[src/rtl/ddr2_read_return_if.sv]
// ddr2_read_return_if: read-issue, ring-buffer and tagged return signals of the DDR2 read return engine
// master: read issuer, ring-buffer data source and return consumer
// slave : ddr2_read_return
//   rd_issue/rd_tag/rd_accept   read admission handshake
//   listen/readPtr/rb_dout      ring-buffer arm pulse, word select and selected word
//   ret_valid/ret_ready/ret_*   tagged return stream, ret_last marks word 7 of a burst
//   busy                        any accepted read not yet fully popped
interface ddr2_read_return_if #(parameter int TAG_W = 4);
    logic             rd_issue;
    logic [TAG_W-1:0] rd_tag;
    logic             rd_accept;
    logic             listen;
    logic [2:0]       readPtr;
    logic [15:0]      rb_dout;
    logic             ret_valid;
    logic             ret_ready;
    logic [15:0]      ret_data;
    logic [TAG_W-1:0] ret_tag;
    logic             ret_last;
    logic             busy;
    modport master (
        output rd_issue, rd_tag, rb_dout, ret_ready,
        input  rd_accept, listen, readPtr, ret_valid, ret_data, ret_tag, ret_last, busy
    );
    modport slave (
        input  rd_issue, rd_tag, rb_dout, ret_ready,
        output rd_accept, listen, readPtr, ret_valid, ret_data, ret_tag, ret_last, busy
    );
endinterface

[src/rtl/ddr2_read_return.sv]
// ddr2_read_return: schedules ring-buffer listen pulses, copies captured bursts into a tagged 16-entry return FIFO
// clk      controller clock, rising edge
// reset_n  asynchronous active-low reset
// bus      ddr2_read_return_if.slave: read admission, ring-buffer access, tagged return stream, busy
module ddr2_read_return #(
    parameter int CL_CYCLES = 4,
    parameter int TAG_W     = 4
) (
    input logic               clk,
    input logic               reset_n,
    ddr2_read_return_if.slave bus
);
    localparam int W = 17 + TAG_W;

    logic [3:0]           sp_q, sp_d;
    logic [CL_CYCLES-1:0] sched_q, sched_d;
    logic                 arm_q;
    logic                 cp_q, cp_d;
    logic [2:0]           ptr_q, ptr_d;
    logic [4:0]           res_q, res_d;
    logic [4:0]           wp_q, rp_q;
    logic [1:0]           tq_wp_q, tq_rp_q;
    logic [2:0]           tq_cnt_q;
    logic [TAG_W-1:0]     tq_q [4];
    logic [W-1:0]         mem_q [16];
    logic [W-1:0]         head;
    logic [4:0]           occ, used;
    logic                 accept, push, pop, last_w, tq_pop;

    // Admission only depends on registered state; used <= 8 means at least 8 free credits.
    assign bus.rd_accept = (sp_q == 4'd0) && (used <= 5'd8) && (tq_cnt_q != 3'd4);
    assign bus.listen    = sched_q[CL_CYCLES-1];
    assign bus.readPtr   = ptr_q;
    assign bus.ret_valid = wp_q != rp_q;
    assign bus.ret_data  = bus.ret_valid ? head[W-1 -: 16] : 16'd0;
    assign bus.ret_tag   = bus.ret_valid ? head[TAG_W:1] : '0;
    assign bus.ret_last  = bus.ret_valid && head[0];
    assign bus.busy      = (tq_cnt_q != 3'd0) || bus.ret_valid || (|sched_q);

    always_comb begin
        occ     = wp_q - rp_q;
        used    = occ + res_q;
        head    = mem_q[rp_q[3:0]];
        accept  = bus.rd_issue && bus.rd_accept;
        pop     = bus.ret_valid && bus.ret_ready;
        push    = cp_q;
        last_w  = ptr_q == 3'd7;
        tq_pop  = push && last_w;
        sp_d    = accept ? 4'd7 : (sp_q != 4'd0 ? sp_q - 4'd1 : 4'd0);
        sched_d = {sched_q[CL_CYCLES-2:0], accept};
        // A new arm on the r7 cycle restarts the walk at 0, giving contiguous copy phases.
        cp_d    = arm_q || (cp_q && !last_w);
        ptr_d   = cp_q ? ptr_q + 3'd1 : 3'd0;
        res_d   = res_q + (accept ? 5'd8 : 5'd0) - (push ? 5'd1 : 5'd0);
    end

    always_ff @(posedge clk or negedge reset_n) begin
        if (!reset_n) begin
            sp_q     <= '0;
            sched_q  <= '0;
            arm_q    <= 1'b0;
            cp_q     <= 1'b0;
            ptr_q    <= '0;
            res_q    <= '0;
            wp_q     <= '0;
            rp_q     <= '0;
            tq_wp_q  <= '0;
            tq_rp_q  <= '0;
            tq_cnt_q <= '0;
        end else begin
            sp_q     <= sp_d;
            sched_q  <= sched_d;
            arm_q    <= bus.listen;
            cp_q     <= cp_d;
            ptr_q    <= ptr_d;
            res_q    <= res_d;
            wp_q     <= wp_q + {4'd0, push};
            rp_q     <= rp_q + {4'd0, pop};
            tq_wp_q  <= tq_wp_q + {1'b0, accept};
            tq_rp_q  <= tq_rp_q + {1'b0, tq_pop};
            tq_cnt_q <= tq_cnt_q + {2'd0, accept} - {2'd0, tq_pop};
        end
    end

    // Storage arrays need no reset: pointers alone define validity.
    always_ff @(posedge clk) begin
        if (accept) tq_q[tq_wp_q] <= bus.rd_tag;
        if (push) mem_q[wp_q[3:0]] <= {bus.rb_dout, tq_q[tq_rp_q], last_w};
    end
endmodule

[src/flat_wrapper.sv]
// flat-port wrapper written by rule: the top's interface ports become plain ports
module ddr2_read_return_flat 
#(
    parameter int CL_CYCLES = 4,
    parameter int TAG_W     = 4
)
  (clk, reset_n, bus_rd_issue, bus_rd_tag, bus_rb_dout, bus_ret_ready, bus_rd_accept, bus_listen, bus_readPtr, bus_ret_valid, bus_ret_data, bus_ret_tag, bus_ret_last, bus_busy);
  ddr2_read_return_if #(.TAG_W(TAG_W)) bus_i ();
  input logic clk;
  input logic reset_n;
  input wire logic [$bits(bus_i.rd_issue)-1:0] bus_rd_issue;
  input wire logic [$bits(bus_i.rd_tag)-1:0] bus_rd_tag;
  input wire logic [$bits(bus_i.rb_dout)-1:0] bus_rb_dout;
  input wire logic [$bits(bus_i.ret_ready)-1:0] bus_ret_ready;
  output wire logic [$bits(bus_i.rd_accept)-1:0] bus_rd_accept;
  output wire logic [$bits(bus_i.listen)-1:0] bus_listen;
  output wire logic [$bits(bus_i.readPtr)-1:0] bus_readPtr;
  output wire logic [$bits(bus_i.ret_valid)-1:0] bus_ret_valid;
  output wire logic [$bits(bus_i.ret_data)-1:0] bus_ret_data;
  output wire logic [$bits(bus_i.ret_tag)-1:0] bus_ret_tag;
  output wire logic [$bits(bus_i.ret_last)-1:0] bus_ret_last;
  output wire logic [$bits(bus_i.busy)-1:0] bus_busy;
  assign bus_i.rd_issue = bus_rd_issue;
  assign bus_i.rd_tag = bus_rd_tag;
  assign bus_i.rb_dout = bus_rb_dout;
  assign bus_i.ret_ready = bus_ret_ready;
  assign bus_rd_accept = bus_i.rd_accept;
  assign bus_listen = bus_i.listen;
  assign bus_readPtr = bus_i.readPtr;
  assign bus_ret_valid = bus_i.ret_valid;
  assign bus_ret_data = bus_i.ret_data;
  assign bus_ret_tag = bus_i.ret_tag;
  assign bus_ret_last = bus_i.ret_last;
  assign bus_busy = bus_i.busy;
  ddr2_read_return #(.CL_CYCLES(CL_CYCLES), .TAG_W(TAG_W)) u_core (.clk(clk), .reset_n(reset_n), .bus(bus_i));
endmodule
[config.mk]
export PLATFORM = asap7
export DESIGN_NAME = ddr2_read_return_flat
export DESIGN_NICKNAME = d
export VERILOG_FILES = /design/src/rtl/ddr2_read_return_if.sv /design/src/rtl/ddr2_read_return.sv /design/src/flat_wrapper.sv
export SDC_FILE = /design/constraint.sdc
export NUM_CORES = 1
export LEC_CHECK = 0
export BUFFER_PORTS_ARGS = -buffer_cell BUFx4_ASAP7_75t_R
export CAP_MARGIN = 15
export CORE_ASPECT_RATIO = 0.6
export CORE_UTILIZATION = 43
export CORNER = TC
export CTS_BUF_LIST = BUFx4_ASAP7_75t_R BUFx8_ASAP7_75t_R
export CTS_CLUSTER_DIAMETER = 30
export DETAILED_ROUTE_END_ITERATION = 12
export PLACE_DENSITY = 0.73
export SETUP_SLACK_MARGIN = 20.0
export SLEW_MARGIN = 20
export SYNTH_ARGS = -nofsm -noshare
export SYNTH_HDL_FRONTEND = slang
export SYNTH_SLANG_ARGS = --single-unit
[constraint.sdc]
# times in ps, capacitances in fF
create_clock -name clk -period 720 [get_ports clk]
set_input_delay 36 -clock clk [delete_from_list [all_inputs] [get_ports clk]]
set_output_delay 36 -clock clk [all_outputs]
set_load 1 [all_outputs]
Word level (Yosys, flattened, before mapping) --
Memories as Yosys holds them, arrays and structs flattened. Cells that the tools add are included.
Operators by class: equal/unequal tests 3, reduce and logical (&&, ||, !) cells 15, add/sub/neg operators 12, muxes and demuxes 11, order comparisons 1
Operator list (count):
- 16-bit 2-to-1 mux | 1
- 4-bit 2-to-1 mux | 4
- 5-bit by 1-bit adder with 5-bit output | 2
- 5-bit adder | 2
- 5-bit subtractor | 2
- 1-bit logical AND | 7
- 5-bit by 4-bit less-or-equal comparator with 1-bit output, second input constant | 1
- 1-bit 2-to-1 mux | 5
- 5-bit != test | 1
- 2-bit by 1-bit adder with 2-bit output | 2
- 4-bit zero test | 1
- 4-bit nonzero test | 1
- 4-bit OR reduction | 1
- 4-bit by 1-bit subtractor with 4-bit output, second input constant | 1
- 3-bit by 1-bit adder with 3-bit output | 1
- 3-bit by 1-bit adder with 3-bit output, second input constant | 1
- 3-bit equality test, second input constant | 1
- 1-bit logical OR | 3
- 3-bit 2-to-1 mux | 1
- 3-bit != test, second input constant | 1
- 3-bit nonzero test | 1
- 3-bit by 1-bit subtractor with 3-bit output | 1
- 1-bit zero test | 1
Storage, ports and cells: output and inout bits 28, flip-flop bits (word level) 35, input bits 24, memories kept 2, memory bits (writable) 352, word-level logic and storage cells 55
Memory list:
- u_core.mem_q | depth 16, width 21, rd ports 1, clocked after Yosys merged registers in 0, wr ports 1, line ddr2_read_return.sv:25 | logic [W-1:0] mem_q [16];
- u_core.tq_q | depth 4, width 4, rd ports 1, clocked after Yosys merged registers in 0, wr ports 1, line ddr2_read_return.sv:24 | logic [TAG_W-1:0] tq_q [4];

Longest topological paths before layout --
Gate-level depths: netlist (run 1).
depth after elaboration 9, gate-level depth with buffers 15, depth with buffers taken out 12

Worst setup path after synthesis (run 1) --
OpenSTA, ideal clock, no wires.
kind flip-flop to flip-flop, start register u_core.rp_q[1], end register u_core.tq_cnt_q[1], data required time 697.3 ps, arrival time 518.6 ps, path buffers 3, setup slack 178.7 ps, cell stages (with the launch flop) 15, setup time 22.7 ps, clock period less this slack 541.3 ps, cell sequence DFFASRHQNx1 BUFx3 INVx1 BUFx2 BUFx2 FAx1 INVx1 FAx1 FAx1 AND4x1 OA31x2 AND2x4 AND2x2 FAx1 INVx1
On the way: word-level cells in the longest chain between the ends 8
Ends and longest elaborated chain:
- start: declaration | line ddr2_read_return.sv:21 | logic [4:0] wp_q, rp_q;
- start signal: assignment | line ddr2_read_return.sv:78 | rp_q <= rp_q + {4'd0, pop};
- 5-bit subtractor | line ddr2_read_return.sv:41 | occ = wp_q - rp_q;
- 5-bit adder | line ddr2_read_return.sv:42 | used = occ + res_q;
- 5-bit by 4-bit less-or-equal comparator with 1-bit output | line ddr2_read_return.sv:31 | assign bus.rd_accept = (sp_q == 4'd0) && (used <= 5'd8) && (tq_cnt_q != 3'd4);
- 1-bit logical AND (2 in series) | line ddr2_read_return.sv:31
- 1-bit logical AND | line ddr2_read_return.sv:44 | accept = bus.rd_issue && bus.rd_accept;
- named net u_core.accept | line ddr2_read_return.sv:28 | logic accept, push, pop, last_w, tq_pop;
- 3-bit by 1-bit adder with 3-bit output | line ddr2_read_return.sv:81 | tq_cnt_q <= tq_cnt_q + {2'd0, accept} - {2'd0, tq_pop};
- 3-bit by 1-bit subtractor with 3-bit output | line ddr2_read_return.sv:81
- end signal: assignment | line ddr2_read_return.sv:81
- end: declaration | line ddr2_read_return.sv:23 | logic [2:0] tq_cnt_q;
The timed path passes the listed nets, and every way through them passes these cells.

Final worst setup path (run 1) --
start register u_core.rp_q[0], end output port bus_ret_data[14]
On the way: word-level cells in the longest chain between the ends 2
Ends and longest elaborated chain:
- memory 16 x 21 bit / 5-bit != test (equally long branches)
- 16-bit 2-to-1 mux (*) | line ddr2_read_return.sv:35 | assign bus.ret_data = bus.ret_valid ? head[W-1 -: 16] : 16'd0;
- end: declaration | line flat_wrapper.sv:19 | output wire logic [$bits(bus_i.ret_data)-1:0] bus_ret_data;
Mark *: on every way between the ends. The rest lies on a longest branch, timed or not.

==> impl_metrics.toml, run 1 <==
[routing]
drt.antenna.violating_nets = 0
total_wirelength_um = 5930
drt_drc_violations_left = 0
detail_route.iter0.violations = 492
avgViaCountPerCell = 8.05
drt_pre_antenna_iters = 4
routed-via-count = 18769
avgRoutedWirePerCell_um = 2.54

[sta]
drv_slew = 0
unrepaired_setup_endpoints_after_global_routing = "false"
fin_setup_tns_ps = 0
skew_ps = 5.65
tightest_slew_ps = 250
slew-limit-headroom_pct = 22.0
setup_slack_ps = 100
report.final.hold_viol_count = 0
min_period_ps = 620
setup-violations-final = 0
achievable-frequency_mhz = 1610
min_period_over_period_pct = 86.1

[synth]
synth.area.top_cells = "DFFHQNx1_ASAP7_75t_R 38%, NAND2x1_ASAP7_75t_R 9.3%, AO21x1_ASAP7_75t_R 8.3%"
synth_largest_type_area_fraction_pct = 38.0
number_of_standard_cells_after_synthesis = 2122
syn-mean-instance-area_um2 = 0.127
synth_ff_type = "DFFHQNx1_ASAP7_75t_R"
synth_cell_type_count = 38
seq_area_frac_synth_pct = 43.0
largest_area_contributor_in_the_netlist = "DFFHQNx1_ASAP7_75t_R"
yosys_warnings = 1
post_synth_instance_area_um2 = 270
async_flop_share_pct = 9.04
synth-seq-cells = 387

[critical_path]
critical_path.max_stage_delay_ps = 84
crit_end = "bus_ret_data[14]"
cp_common_cell = "OA211x2_ASAP7_75t_R"
end_kind = "output port"
timing.critical_path.slowest_stage_cell = "DFFASRHQNx1_ASAP7_75t_R"
worstPathCellList = "BUFx6f, BUFx10, BUFx24, OA211x2, OR3x1, OA211x2, OA21x2, BUFx4"
criticalPathCategory = "reg -> out"
crit_path_start_kind = "register"
crit_fanout = 86
reg2reg_slack_ps = 165
cp.required_ps = 684
worst_r2r_path_depth = 9
reg2reg_from = "u_core.wp_q[2]$_DFF_PN0_"
worst_setup_path_startpoint = "u_core.rp_q[0]$_DFF_PN0_"
worst-endpoint-arrival_ps = 584
worst_r2r_endpoint = "u_core.tq_cnt_q[1]$_DFF_PN0_"

[clock_network]
cts_tree = "done"
h-tree-depth = 2
cts_root_buf = "BUFx8_ASAP7_75t_R"
cts-buffers-inserted = 44
clk_pin_slew_worst_paths_ps = 16
clkSinkCount = 387
worstSkewPairLatency_ps = 88
cts-root-to-sink-buffers = 3
cts.repair_timing.setup_buffer_count = 0

[status]
status = "completed"

[job]
drv_cap = 0

[place]
placement.setup.worst_slack_ps = 169
placed_cell_area_um2 = 269
number_of_input_and_output_port_buffers_inserted = 51
hpwl_um = 3470
finalWeightedCongestion = 0.571

[layout]
antenna-diode-count = 0
design.final.nets = 2151
final_design_instance_area_without_fill_um2 = 285
layout_commonest_cell = "DFFHQNx1_ASAP7_75t_R"
drive_gt1_share_pct = 29.9
areaGrowthSynthToFinish_pct = 5.55
post-route-util_pct = 46.0
layout.cells.most_common_list = "352 x DFFHQNx1_ASAP7_75t_R, 288 x NAND2x1_ASAP7_75t_R, 256 x AO21x1_ASAP7_75t_R"

[pwr]
power.ir.vdd_worst_v = 0.00766
cellInternalPower_w = 0.00252
power.switching_fraction_pct = 35.6
clock_power_share_pct = 13.7
seqPwrFrac_pct = 35.5
comb_power_share_pct = 50.8
p_sw_w = 0.00139
p_leak_nw = 234
totalPowerFinal_w = 0.00391
power_per_cell_area_nw_per_um2 = 13700

[die]
placementRows = 71
initial_core_util_pct = 43.6
die_area_um2 = 735
placeableCoreArea_um2 = 619
chipHeight_um = 21.4
ioPinCount = 52
die_width_um = 34.3

[grt]
grt_util_m4_pct = 2.70
globalRoutem2Util_pct = 24.1
overflow = 0
grt_start_max_net_pins = 159
grt_first_pass_wirelength_um = 8970
global_route.usage.total_pct = 9.49
grt-busiest-layer = "M2"
grt_pass1_vias = 16394
grt.m3_usage_pct = 17.9

[hold_path]
timing.hold.worst_path_depth = 3
hold_path_startpoint = "bus_rb_dout[1]"
min-delay-path-class = "in -> reg"
==> timing repair <==
action	in CTS	in global routing
hold endpoints to repair	197	0
resized for setup	0	0
hold buffers	23	0
==> power groups by stage <==
stage / registers, W / logic [W] / clock network, W
after floorplan: 0.00138 / 0.00174 / 0
after detailed placement: 0.00142 / 0.00194 / 0
after global placement: 0.00141 / 0.00192 / 0
after CTS: 0.00140 / 0.00195 / 0.000536
final: 0.00139 / 0.00199 / 0.000536
after global routing: 0.00141 / 0.00207 / 0.000560
==> per-layer routing <==
metal | part of all wire, % | wire [um]
M2 | 40 | 2370
M3 | 45 | 2690
M4 | 13 | 754
M5 | 1.9 | 113
M6 | 0 | 0
M7 | 0 | 0
==> cells in the mapped netlist (all sizes together), types with 25 or more instances <==
library cell / count
BUF: 180
XNOR2: 25
DFFASRHQN: 35
INV: 210
NOR2: 102
AND3: 107
DFFHQN: 352
OA21: 175
NAND2: 289
OA211: 174
AO21: 260
OR3: 73
AND2: 58
==> state kept, by name (all words and copies together), names as in the netlist <==
name	flops
u_core.arm_q	1
u_core.bus.readPtr	3
u_core.cp_q	1
u_core.mem_q	336
u_core.res_q	5
u_core.rp_q	5
u_core.sched_q	4
u_core.sp_q	4
u_core.tq_cnt_q	3
u_core.tq_q	16
u_core.tq_rp_q	2
u_core.tq_wp_q	2
u_core.wp_q	5
==> how the worst min path moves through the flow <==
stage	to	slack, ps
3_5_place_dp	u_core.sched_q[3]$_DFF_PN0_	52
5_1_grt	u_core.rp_q[0]$_DFF_PN0_	4
3_3_place_gp	u_core.sched_q[3]$_DFF_PN0_	51
6_report	u_core.mem_q[0][6]$_DFFE_PP_	8
2_1_floorplan	u_core.arm_q$_DFF_PN0_	15
4_1_cts	u_core.mem_q[0][6]$_DFFE_PP_	4
==> through the flow <==
step | hold slack (ps) | std cells
global route | 3.79 | 2333
detailed placement | 51.5 | 2222
global placement | 50.5 | 2222
CTS | 3.61 | 2325
floorplan | 14.8 | 2156
finish | 8.39 | 2333
==> cell type report <==
type	instances	area (um^2)
Fill cell	2872	334
Multi-Input combinational cell	1344	131
Sequential cell	387	116
Clock buffer	76	11.8
Timing Repair Buffer	99	10.4
Inverter	210	9.24
Tap cell	178	5.19
Tie cell	35	1.53
Clock inverter	4	0.248
==> critical path: cells and delay by family, from the launching register on <==
kind,cells,cell delay (ps)
and+or+nand+nor,1,29
AOI/OAI and AO/OA,3,129
buffers and inverters,4,183
DFF,1,84
==> kinds of logic (layout without fill, tap and decap cells) <==
group                    count (synthesis)  count (layout)  share of synthesized area (%)
AND/OR/NAND/NOR                        675             675                           22.3
other                                    1              35                         0.0162
buffers and inverters                  390             389                           8.64
AO/OA/AOI/OAI                          626             626                           23.4
flip-flops                             387             387                           43.0
XOR/XNOR                                35              35                           2.09
adder cells (fa/ha/maj)                  8               8                          0.551
Note: power is estimated with default switching activity, not from simulation.
==> run 2, diff against run 1 <==
- PLACE_DENSITY: 0.73 -> 0.7
==> impl_metrics.toml, run 2 (synthesis gave the netlist of run 1 again) <==
[grt]
global_route.usage.total_pct = 9.57
overflow = 0
grt_start_max_net_pins = 176
grt_pass1_vias = 16372
grt_first_pass_wirelength_um = 9060

[clock_network]
clk_pin_slew_worst_paths_ps = 16
cts_root_buf = "BUFx8_ASAP7_75t_R"
cts-root-to-sink-buffers = 3
clkSinkCount = 387
cts_tree = "done"
h-tree-depth = 2
post_cts_resized = 0
cts-buffers-inserted = 44
worstSkewPairLatency_ps = 88

[routing]
drt_drc_violations_left = 0
routed-via-count = 18806
drt.antenna.violating_nets = 0
total_wirelength_um = 5960
drt_pre_antenna_iters = 5
avgRoutedWirePerCell_um = 2.56
detail_route.iter0.violations = 518
avgViaCountPerCell = 8.06

[layout]
filler_cell_count = 2936
drive_gt1_share_pct = 29.9
design.final.nets = 2150
layout.cells.most_common_list = "352 x DFFHQNx1_ASAP7_75t_R, 288 x NAND2x1_ASAP7_75t_R, 256 x AO21x1_ASAP7_75t_R"
final-seq-area_um2 = 116
layout_commonest_cell = "DFFHQNx1_ASAP7_75t_R"
antenna-diode-count = 0
multi_input_comb_area_um2 = 131
areaGrowthSynthToFinish_pct = 5.32
number_of_flip_flops_under_the_largest_register_name = 336

[place]
hpwl_um = 3550
finalWeightedCongestion = 0.567
number_of_input_and_output_port_buffers_inserted = 51

[hold_path]
min-delay-path-class = "in -> reg"

[die]
initial_core_util_pct = 43.6
die_width_um = 34.3
ioPinCount = 52
die_area_um2 = 735
placeableCoreArea_um2 = 619
placementRows = 71
chipHeight_um = 21.4

[critical_path]
criticalPathCategory = "reg -> out"
end_kind = "output port"
crit_fanout = 25
cp.required_ps = 684
worst-endpoint-arrival_ps = 555
crit_path_start_kind = "register"
critical_path.max_stage_delay_ps = 163
timing.critical_path.slowest_stage_cell = "DFFASRHQNx1_ASAP7_75t_R"
worstPathCellList = "INVx1, OA211x2, OA21x2, BUFx4"

[sta]
setup-violations-final = 0
skew_ps = 5.80
min_period_ps = 591
slew-limit-headroom_pct = 20.8
drv_slew = 0
achievable-frequency_mhz = 1690
fin_setup_tns_ps = 0
min_period_over_period_pct = 82.1
report.final.hold_viol_count = 0
unrepaired_setup_endpoints_after_global_routing = "false"
tightest_slew_ps = 253

[status]
status = "completed"

[pwr]
totalPowerFinal_w = 0.00390
p_leak_nw = 232
power.ir.vdd_worst_v = 0.00647
power_per_cell_area_nw_per_um2 = 13700

[job]
drv_cap = 0
-- run 2: cell type report --
cell class	count	area share, %
well taps	178	1.83
tie cells	35	0.539
inverters	210	3.25
clock buffers	69	3.89
multi-input cells	1344	45.9
repair buffers	98	3.51
clock inverters	12	0.257
flip-flops and latches	387	40.8
-- run 2: routing by layer --
| layer | up-vias | track usage, % | routed length, um |
|---|---|---|---|
| M7 | - | 0 | 0 |
| M6 | 0 | 0 | 0 |
| M5 | 0 | 1.57 | 109 |
| M4 | 127 | 2.52 | 675 |
| M3 | 1212 | 17.7 | 2670 |
| M2 | 10466 | 25.0 | 2500 |
| M1 | 7001 | - | - |
-- run 2: what timing repair did --
item | in CTS | in global routing
setup buffers | 0 | 0
endpoints found under the setup margin | 0 | 0
hold buffers | 23 | 0
endpoints found under the hold margin | 193 | 0
-- run 2: through the flow --
stage	instances	hold WS, ps	instance area (um^2)	setup WS (ps)	util (%)
after floorplan	2156	14.8	271	179	-
after global routing	2333	2.33	284	104	45.9
after global placement	2224	50.0	269	173	43.5
after CTS	2331	4.08	283	121	45.8
final	2333	9.88	284	129	45.9
after detailed placement	2227	51.2	270	158	43.6
-- run 2: power breakdown --
part	internal [W]	switching, W	total [W]
Sequential	0.00118	0.000210	0.00139
Combinational	0.00102	0.000958	0.00198
Clock	0.000296	0.000231	0.000526
Total	0.00250	0.00140	0.00390
-- run 2: final timing paths --
check                                              start                      endpoint  cells after the start  slack (ps)
worst min-delay path                       bus_rd_tag[1]   u_core.tq_q[3][1]$_DFFE_PP_                      4          10
worst max register to register  u_core.wp_q[2]$_DFF_PN0_  u_core.tq_cnt_q[1]$_DFF_PN0_                      9         155
worst min register to register    u_core.arm_q$_DFF_PN0_         u_core.cp_q$_DFF_PN0_                      1          45
worst max-delay path            u_core.rp_q[3]$_DFF_PN0_               bus_ret_data[6]                      4         129
min in group asynchronous                        reset_n      u_core.sp_q[0]$_DFF_PN0_                      3          12
max in group asynchronous                        reset_n      u_core.rp_q[3]$_DFF_PN0_                      3         673
-- run 2: worst max-delay path: cells and delay by family, from the launching register on --
| family | cells | cell delay, ps |
|---|---|---|
| DFF | 1 | 163 |
| AOI/OAI and AO/OA | 2 | 126 |
| buffers and inverters | 2 | 169 |
